[src/rtl/demux_pkg.sv]
// Shared constants and the channel-select type for the 1:8 channel demultiplexer.
package demux_pkg;
    localparam int NCH   = 8;
    localparam int SEL_W = 3;
    typedef logic [SEL_W-1:0] sel_t;
endpackage

[src/rtl/demux_slot.sv]
// One output channel: a one-deep word register with a valid flag, loaded from the
// shared input bus and emptied by its own consumer.
module demux_slot
    import demux_pkg::*;
#(
    parameter int W = 3
) (
    input  logic         clk,
    input  logic         rst,
    input  logic         load,
    input  logic         ready,
    input  logic [W-1:0] load_data,
    output logic [W-1:0] data,
    output logic         valid
);

    // A load in the same cycle as a drain replaces the word and keeps valid set.
    always_ff @(posedge clk or posedge rst) begin
        if (rst) begin
            valid <= 1'b0;
            data  <= '0;
        end else if (load) begin
            data  <= load_data;
            valid <= 1'b1;
        end else if (valid && ready) begin
            valid <= 1'b0;
        end
    end

endmodule

[src/rtl/demux_1_8_chan.sv]
// Routes one W-bit word stream to eight one-deep channels with per-channel backpressure.
// Build option: define AUTO_SEL_EN for strict round-robin channel selection (in_sel ignored).
module demux_1_8_chan
    import demux_pkg::*;
#(
    parameter int W     = 3,
    parameter int CNT_W = 16
) (
    input  logic               clk,
    input  logic               rst,
    input  logic [W-1:0]       in_data,
    input  logic [2:0]         in_sel,
    input  logic               in_valid,
    output logic               in_ready,
    output logic [8*W-1:0]     out_data,
    output logic [7:0]         out_valid,
    input  logic [7:0]         out_ready,
    output logic [2:0]         cur_sel,
    output logic [CNT_W-1:0]   acc_cnt
);

    sel_t           sel;
    logic           accept;
    logic [NCH-1:0] load_vec;

`ifdef AUTO_SEL_EN
    sel_t slot_ptr;
    logic unused_in_sel;

    assign unused_in_sel = ^in_sel;

    // Round-robin pointer only moves on an accept, so a full slot stalls the stream.
    always_ff @(posedge clk or posedge rst) begin
        if (rst) begin
            slot_ptr <= '0;
        end else if (accept) begin
            slot_ptr <= slot_ptr + sel_t'(1);
        end
    end

    assign sel = slot_ptr;
`else
    assign sel = in_sel;
`endif

    assign cur_sel  = sel;
    assign in_ready = ~out_valid[sel] | out_ready[sel];
    assign accept   = in_valid & in_ready;

    always_comb begin
        load_vec      = '0;
        load_vec[sel] = accept;
    end

    always_ff @(posedge clk or posedge rst) begin
        if (rst) begin
            acc_cnt <= '0;
        end else if (accept) begin
            acc_cnt <= acc_cnt + CNT_W'(1);
        end
    end

    for (genvar i = 0; i < NCH; i++) begin : g_slot
        demux_slot #(.W(W)) u_slot (
            .clk       (clk),
            .rst       (rst),
            .load      (load_vec[i]),
            .ready     (out_ready[i]),
            .load_data (in_data),
            .data      (out_data[i*W +: W]),
            .valid     (out_valid[i])
        );
    end

endmodule

[config.mk]
export PLATFORM = ihp-sg13g2
export DESIGN_NAME = demux_1_8_chan
export DESIGN_NICKNAME = d
export VERILOG_FILES = /design/src/rtl/demux_pkg.sv /design/src/rtl/demux_slot.sv /design/src/rtl/demux_1_8_chan.sv
export SDC_FILE = /design/constraint.sdc
export NUM_CORES = 1
export LEC_CHECK = 0
export BUFFER_PORTS_ARGS = -buffer_cell sg13g2_buf_1
export CAP_MARGIN = 20
export CORE_ASPECT_RATIO = 0.9
export CORE_UTILIZATION = 53
export CTS_BUF_LIST = sg13g2_buf_2 sg13g2_buf_4 sg13g2_buf_8
export CTS_CLUSTER_DIAMETER = 100
export DETAILED_ROUTE_END_ITERATION = 12
export HOLD_SLACK_MARGIN = 0.1
export PLACE_DENSITY = 0.89
export RECOVER_POWER = 100
export SLEW_MARGIN = 20
export SYNTH_ARGS = -nofsm -noshare
export SYNTH_HDL_FRONTEND = slang
export SYNTH_HIERARCHICAL = 1
export SYNTH_SLANG_ARGS = --single-unit
[constraint.sdc]
create_clock -name clk -period 2.1 [get_ports clk]
set_clock_uncertainty 0.15 [all_clocks]
set_input_delay 0.21 -clock clk [delete_from_list [all_inputs] [get_ports clk]]
set_output_delay 0.21 -clock clk [all_outputs]
set_load 0.05 [all_outputs]
==> impl_metrics.tcl, run 1 <==
set metrics [dict create \
    gp_congestion 0.482 \
    drive_above_1_share_pct 3.48 \
    port_buffers 68 \
    min_delay_path_depth 1 \
    synth_ff_type "dfrbpq_1" \
    status "finished clean" \
    holdCritStartpoint "acc_cnt[9]" \
    rrSetupSlack_ns 0.50 \
    synth_top_area_share_pct 58.8 \
    place_hpwl_um 6100 \
    syn_nets 211 \
    worstPathArrival_ns 1.76 \
    cts_root_buffer "buf_4" \
    grt_pass1_vias 1730 \
    min_period_ns 1.81 \
    setup_tns_ns 0 \
    path_clk_slew_ns 0.04 \
    power.leakage_nw 180 \
    reg2reg_to "acc_cnt[15]" \
    syn_area_per_cell_um2 20.6 \
    synth_common_cells "48 x dfrbpq_1, 27 x inv_1, 27 x mux2_1" \
    switching_share_pct 30.7 \
    holdPathEnd "acc_cnt[9]" \
    worst_slew_pin_slew_ns 0.327 \
    switchingPower_mw 0.846 \
    rr_worst_depth 8 \
    insertion_delay_ns 0.23 \
    antenna_found_initial 0 \
    max_cap_viol_count 0 \
    timing.final.crit_share_pct 86.3 \
    ioPinCount 69 \
    hold_viol_final 0 \
    coreArea_mm2 0.00724 \
    peakVddDrop_v 0.00418 \
    regArea_mm2 0.00235 \
    initial_core_util_pct 55.2 \
    critPathRequiredTime_ns 2.05 \
    drtPass1Iterations 4 \
    areaGrowthSynthToFinish_pct 19.5 \
    finalMaxSlewViolations 0 \
    final_nets 306 \
    setup_viol 0 \
    die_w_um 127 \
    cts_buffer_depth 2 \
    ys_seq_area_share_pct 58.8 \
    grt_usage_pct 7.36 \
    synthTopCellsByArea "dfrbpq_1 59%, mux2_1 12%, inv_1 3.7%, xor2_1 3.6%, a21o_1 2.9%" \
    rsz0062_at_grt "false" \
    cts_buffers 9 \
    multi_input_comb_area_mm2 0.00140 \
    overflow 0 \
    power_density_mw_per_mm2 577 \
    ant_nets 0 \
    grt_max_degree 9 \
    internal_power_mw 1.91 \
    antenna_cells 0 \
    clockPowerShare_pct 12.2 \
    synth_seq_cells 48 \
    avgRoutedWirePerCell_um 26.7 \
    routed-via-count 1637 \
    yosysTopAreaCell "dfrbpq_1" \
    pwr-share-comb_pct 28.2 \
    crit_fanout 8 \
    end_kind "register" \
    drv_fanout 0 \
    row_count 21 \
    cts-htree-levels 3 \
    netlist_instances 194 \
    slew_headroom_pct 87.0 \
    r2r_start "g_slot[7].u_slot/valid" \
    synth_cell_types 26 \
    seqPwrFrac_pct 59.5 \
    cts_sinks 48 \
    routed_wl_um 7660 \
    post-route-drc-count 0 \
    fill_cells 354 \
    grt_pass1_wl_um 11900 \
    power_mw 2.76 \
    taps 0 \
    cp-start-kind "input port" \
    critPathKind "in -> reg" \
    via_per_inst 5.70 \
    drtIter0Drc 139 \
    hold_class "reg -> reg" \
    synth_area_mm2 0.00400 \
    fmax_mhz 552 \
    yosysWarnings 11 \
    die_area_mm2 0.0149 \
    cts_resized 0 \
    yosysMostFrequentCell "dfrbpq_1" \
    cts_tree "built" \
    die_y_um 117 \
]
routing by layer:
layer	GRT usage, %	vias to the layer above	wire length [um]
Metal5	0	-	0
Metal4	0	0	283
Metal3	10.6	40	3110
Metal2	19.9	729	4260
Metal1	-	868	-
per-stage QoR:
stage / setup slack, ns / util [%] / hold slack (ns) / cell area (um^2) / cells
2_1_floorplan: 0.482 / - / 0.189 / 4000 / 194
4_1_cts: 0.134 / 66.2 / 0.145 / 4790 / 286
3_3_place_gp: 0.203 / 62.4 / 0.118 / 4510 / 268
5_1_grt: 0.188 / 66.0 / 0.160 / 4780 / 287
6_report: 0.289 / 66.0 / 0.140 / 4780 / 287
3_5_place_dp: 0.0288 / 62.4 / 0.134 / 4510 / 268
critical path, stage by stage:
cell and delay [ns]:
dlygate4sd3_1 0.37, buf_1 0.09, mux2_1 0.13, a22oi_1 0.09, nand4_1 0.16, a22oi_1 0.13, buf_1 0.16, buf_1 0.20
nor4_1 0.11, xor2_1 0.11
logic make-up after synthesis:
kind of cell | count (synthesis) | share of synthesized area (%)
compound gates | 16 | 4.72
xor+xnor | 16 | 5.81
buf+inv | 35 | 5.63
flops | 48 | 58.8
mux | 27 | 12.3
simple gates | 52 | 12.8
layout make-up:
cell class | instances | share of cell area [%]
timing repair buffer | 92 | 15.7
multi-input combinational | 111 | 29.3
clock buffer | 9 | 2.73
sequential | 48 | 49.2
inverter | 27 | 3.08
worst max-delay path by stage:
stage | end | startpoint
after global placement | acc_cnt[15] | in_sel[0]
after floorplan | g_slot[1].u_slot/data[0] | in_sel[0]
after global routing | acc_cnt[14] | out_ready[2]
final | acc_cnt[15] | out_ready[2]
after CTS | acc_cnt[12] | out_ready[7]
after detailed placement | acc_cnt[12] | in_sel[0]
registers in the layout, indices dropped and copies added (netlist names):
name,cells
acc_cnt,16
g_slot.u_slot/data,24
g_slot.u_slot/valid,8
layout by cell type (no fill, tap or decap), types with 6 or more instances in the layout:
| master | count |
|---|---|
| a21o_1 | 9 |
| buf_1 | 83 |
| buf_4 | 9 |
| dfrbpq_1 | 48 |
| dlygate4sd3_1 | 9 |
| inv_1 | 27 |
| mux2_1 | 27 |
| nand2_1 | 9 |
| nor2_1 | 8 |
| nor3_1 | 9 |
| xnor2_1 | 6 |
| xor2_1 | 10 |
timing repair:
item                                    CTS  global route
endpoints found under the hold margin    10             0
setup buffers                             0             1
hold buffers                              9             0
endpoints found under the setup margin    0             6
power groups by stage:
stage	clock network (mW)	logic (mW)	registers (mW)
after global placement	0	0.767	1.65
after detailed placement	0	0.776	1.66
after CTS	0.346	0.789	1.65
after floorplan	0	0.203	2.02
after global routing	0.376	0.824	1.67
final	0.338	0.778	1.64
Power figures use the tool's default switching activity.
==> run 2: changes to the inputs <==
==> constraint.sdc (replaced) <==
create_clock -name clk -period 1.8 [get_ports clk]
set_clock_uncertainty 0.15 [all_clocks]
set_input_delay 0.18 -clock clk [delete_from_list [all_inputs] [get_ports clk]]
set_output_delay 0.18 -clock clk [all_outputs]
set_load 0.1 [all_outputs]
==> impl_metrics.tcl, run 2 (synthesis results as in run 1) <==
set metrics [dict create \
    status "finished clean" \
    die_y_um 117 \
    drv_fanout 0 \
    worst_slew_pin_slew_ns 0.438 \
    coreArea_mm2 0.00724 \
    min_period_ns 1.72 \
    end_kind "register" \
    finalMaxSlewViolations 0 \
    insertion_delay_ns 0.22 \
    finish.instance_area_mm2 0.00483 \
    critPathBufInv 5 \
    rr_worst_depth 6 \
    fmax_mhz 583 \
    switchingPower_mw 1.49 \
    peakVddDrop_v 0.00420 \
    cts_buffers 9 \
    critPathKind "in -> reg" \
    switching_share_pct 39.9 \
    final_nets 311 \
    grt_pass1_wl_um 12000 \
    row_count 21 \
    place_hpwl_um 6390 \
    internal_power_mw 2.24 \
    die_area_mm2 0.0149 \
    cts_buffer_depth 2 \
    via_per_inst 5.73 \
    drtPass1Iterations 4 \
    rsz0062_at_grt "false" \
    hold_viol_final 0 \
    cp-start-kind "input port" \
    r2r_start "acc_cnt[0]" \
    worst_hold_slack_ns 0.131 \
    cts_tree "built" \
    overflow 0 \
    hold_class "in -> reg" \
    setup_viol 0 \
    port_buffers 68 \
    reg2reg_to "acc_cnt[15]" \
    max_cap_viol_count 0 \
    slew_headroom_pct 82.5 \
    cts_sinks 48 \
    min_delay_path_depth 2 \
    rrSetupSlack_ns 0.24 \
    ant_nets 0 \
    clockPowerShare_pct 10.6 \
    gp_congestion 0.483 \
    power.leakage_nw 175 \
    crit_family "buffers and inverters" \
    holdPathEnd "g_slot[2].u_slot/data[1]" \
    timing.final.crit_share_pct 95.3 \
    post-route-drc-count 0 \
    grt_pass1_vias 1728 \
    initial_core_util_pct 55.2 \
    crit_start "out_ready[3]" \
    die_w_um 127 \
    cp_slowest_stage_delay_ns 0.36 \
    grt_usage_pct 7.40 \
    worstPathArrival_ns 1.67 \
    setup_tns_ns 0 \
    critPathRequiredTime_ns 1.76 \
    top_register "g_slot.u_slot/data" \
    crit_fanout 8 \
    fill_cells 360 \
    path_clk_slew_ns 0.05 \
    antenna_cells 0 \
    avgRoutedWirePerCell_um 26.8 \
    antenna_found_initial 0 \
    cts-htree-levels 3 \
    pwr-share-comb_pct 38.0 \
    routed_wl_um 7840 \
    critical_path.slowest_cell "dlygate4sd3_1" \
    ioPinCount 69 \
    largest_reg_flops 24 \
    seqPwrFrac_pct 51.4 \
    top_regs "g_slot.u_slot/data x24, acc_cnt x16, g_slot.u_slot/valid x8" \
    power_density_mw_per_mm2 771 \
    cts_root_buffer "buf_4" \
    holdCritStartpoint "in_data[1]" \
    mostFrequentLayoutCell "buf_1" \
    dpl-instance-area_mm2 0.00457 \
    drive_above_1_share_pct 5.48 \
    areaGrowthSynthToFinish_pct 20.8 \
    final_cell_mix "82 x buf_1, 48 x dfrbpq_1, 27 x inv_1, 27 x mux2_1" \
    drtIter0Drc 119 \
    routed-via-count 1673 \
    path_cells "dlygate4sd3_1 > buf_1 > mux2_1 > a22oi_1 > nand4_1 > a22oi_1 > buf_2 > buf_2 > buf_1 > nor2_1 > xor2_1" \
    grt_max_degree 9 \
    taps 0 \
]
run 2: cell types whose count changed in the layout (fill, tap and decap cells not counted), sizes merged:
cell and delta:
buf +5
run 2: repair_timing:
action / CTS / global route
setup buffers: 0 / 1
hold endpoints to repair: 10 / 0
endpoints found under the setup margin: 0 / 6
hold buffers: 9 / 0
gates resized for setup: 0 / 1
run 2: power groups by stage:
stage	clock network [mW]	registers, mW	logic (mW)
5_1_grt	0.440	1.94	1.47
2_1_floorplan	0	2.84	0.251
3_5_place_dp	0	1.93	1.42
4_1_cts	0.401	1.92	1.43
6_report	0.394	1.91	1.41
3_3_place_gp	0	1.92	1.40
run 2: final cells by class:
type | count | area [um^2] | share of cell area [%]
multi-input combinational | 111 | 1400 | 29.0
inverter | 27 | 147 | 3.04
sequential | 48 | 2350 | 48.7
timing repair buffer | 97 | 802 | 16.6
clock buffer | 9 | 131 | 2.70
run 2: worst max path at each step:
stage / endpoint / slack (ns) / depth (start not counted)
after CTS: acc_cnt[1] / 0.02 / 11
after global placement: acc_cnt[1] / 0.1 / 10
after global routing: acc_cnt[1] / 0.02 / 11
after floorplan: acc_cnt[10] / 0.05 / 6
after detailed placement: acc_cnt[15] / 0.00004 / 10
final: acc_cnt[1] / 0.08 / 11
run 2: per-stage QoR:
step	std cells	util (%)	power, mW	setup slack (ns)
finish	292	66.7	3.72	0.0847
global route	292	66.7	3.85	0.0245
CTS	291	67.0	3.75	0.0150
detailed placement	273	63.2	3.35	0.0000364
global placement	273	63.2	3.32	0.0985
floorplan	194	-	3.09	0.0458
run 2: routing by layer:
metal | up-vias | GRT usage (%) | wire length (um)
Metal5 | - | 0 | 0
Metal4 | 0 | 0 | 346
Metal3 | 48 | 10.2 | 3040
Metal2 | 746 | 20.6 | 4450
Metal1 | 879 | - | -
==> run 3: changes to the inputs <==
Settings changed: RECOVER_POWER 100 to 25.
==> impl_metrics.tcl, run 3 (synthesis results as in run 1) <==
set metrics [dict create \
    status "finished clean" \
    final_util_pct 67.1 \
    finalMaxSlewViolations 0 \
    insertion_delay_ns 0.22 \
    hold_class "in -> reg" \
    via_per_inst 5.73 \
    cts_buffers 9 \
    switching_share_pct 40.0 \
    antenna_cells 0 \
    end_kind "register" \
    fmax_mhz 579 \
    gp_congestion 0.483 \
    row_count 21 \
    pwr-share-comb_pct 38.0 \
    switchingPower_mw 1.49 \
    cts-htree-levels 3 \
    grt_max_degree 9 \
    setup_tns_ns 0 \
    rr_worst_depth 8 \
    max_cap_viol_count 0 \
    final_nets 311 \
    drv_fanout 0 \
    path_clk_slew_ns 0.05 \
    slew_headroom_pct 82.5 \
    cts_tree "built" \
    seqPwrFrac_pct 51.4 \
    post-route-drc-count 0 \
    min_delay_path_depth 2 \
    setup_viol 0 \
    peakVddDrop_v 0.00420 \
    timing.final.crit_share_pct 95.9 \
    drtIter0Drc 120 \
    coreArea_mm2 0.00724 \
    min_period_ns 1.73 \
    mostFrequentLayoutCell "buf_1" \
    cp-start-kind "input port" \
    critPathKind "in -> reg" \
    worstPathArrival_ns 1.68 \
    grt_pass1_wl_um 12000 \
    drtPass1Iterations 4 \
    ioPinCount 69 \
    die_w_um 127 \
    internal_power_mw 2.24 \
    taps 0 \
    top_register "g_slot.u_slot/data" \
    die_area_mm2 0.0149 \
    initial_core_util_pct 55.2 \
    areaGrowthSynthToFinish_pct 21.6 \
    hold_viol_final 0 \
    routed_wl_um 7810 \
    die_y_um 117 \
    grt_usage_pct 7.40 \
    rrSetupSlack_ns 0.28 \
    ant_nets 0 \
    rsz0062_at_grt "false" \
    worst_slew_pin_slew_ns 0.438 \
    drive_above_1_share_pct 6.16 \
    port_buffers 68 \
    cts_buffer_depth 2 \
    power.leakage_nw 174 \
    clockPowerShare_pct 10.6 \
    top_regs "g_slot.u_slot/data x24, acc_cnt x16, g_slot.u_slot/valid x8" \
    power_density_mw_per_mm2 767 \
    overflow 0 \
    final_cell_mix "82 x buf_1, 48 x dfrbpq_1, 27 x inv_1, 27 x mux2_1, 10 x xor2_1" \
    critPathRequiredTime_ns 1.76 \
    cts_sinks 48 \
    place_hpwl_um 6390 \
    avgRoutedWirePerCell_um 26.8 \
    cts_root_buffer "buf_4" \
    crit_fanout 8 \
    routed-via-count 1673 \
    grt_pass1_vias 1728 \
    largest_reg_flops 24 \
    antenna_found_initial 0 \
]
[run 3: changes by cell type in the layout (fill, tap and decap cells not counted)]
| cell | before | now |
|---|---|---|
| nor4_2 | 0 | 2 |
| buf_4 | 10 | 9 |
| nor4_1 | 3 | 1 |
| buf_8 | 0 | 1 |
[run 3: area by class of cell]
cell class	count	area (um^2)
fillers	357	2380
flip-flops and latches	48	2350
multi-input cells	111	1420
repair buffers	97	811
inverters	27	147
clock buffers	9	131
[run 3: metal layers]
layer	track usage, %	wire, um	up-vias
Metal1	-	-	879
Metal2	20.6	4440	745
Metal3	10.2	3030	49
Metal4	0	351	0
Metal5	0	0	-
[run 3: per-stage QoR]
step	cell area [um^2]	total power, mW	cells	hold slack [ns]	setup WS, ns
after detailed placement	4570	3.35	273	0.129	0.0000364
final	4860	3.73	292	0.133	0.0739
after CTS	4850	3.75	291	0.140	0.0150
after global placement	4570	3.32	273	0.115	0.0985
after global routing	4860	3.85	292	0.147	0.0109
after floorplan	4000	3.09	194	0.159	0.0458
[run 3: final timing paths]
kind                                         from                        to
min                                    in_data[0]  g_slot[2].u_slot/data[0]
max                                  out_ready[3]                acc_cnt[1]
min reg2reg                           acc_cnt[14]               acc_cnt[14]
min in group asynchronous                     rst               acc_cnt[10]
max reg2reg                g_slot[2].u_slot/valid  g_slot[6].u_slot/data[2]
max in group asynchronous                     rst               acc_cnt[15]
[run 3: what timing repair did]
item                                   in CTS  in global routing
setup endpoints to repair                   0                  6
hold buffers                                9                  0
resized for setup                           0                  1
setup buffers                               0                  1
endpoints found under the hold margin      10                  0
[run 3: power groups by stage]
stage	Combinational, mW	Sequential [mW]	Clock [mW]
finish	1.42	1.91	0.395
detailed placement	1.42	1.93	0
CTS	1.43	1.92	0.401
global route	1.47	1.94	0.440
global placement	1.40	1.92	0
floorplan	0.251	2.84	0
[run 3: critical path: stages]
cell and delay [ns]:
dlygate4sd3_1 0.36, buf_1 0.08, mux2_1 0.11, a22oi_1 0.09
nand4_1 0.16, a22oi_1 0.15, buf_2 0.15, buf_2 0.14
buf_1 0.11, nor2_1 0.05, xor2_1 0.09
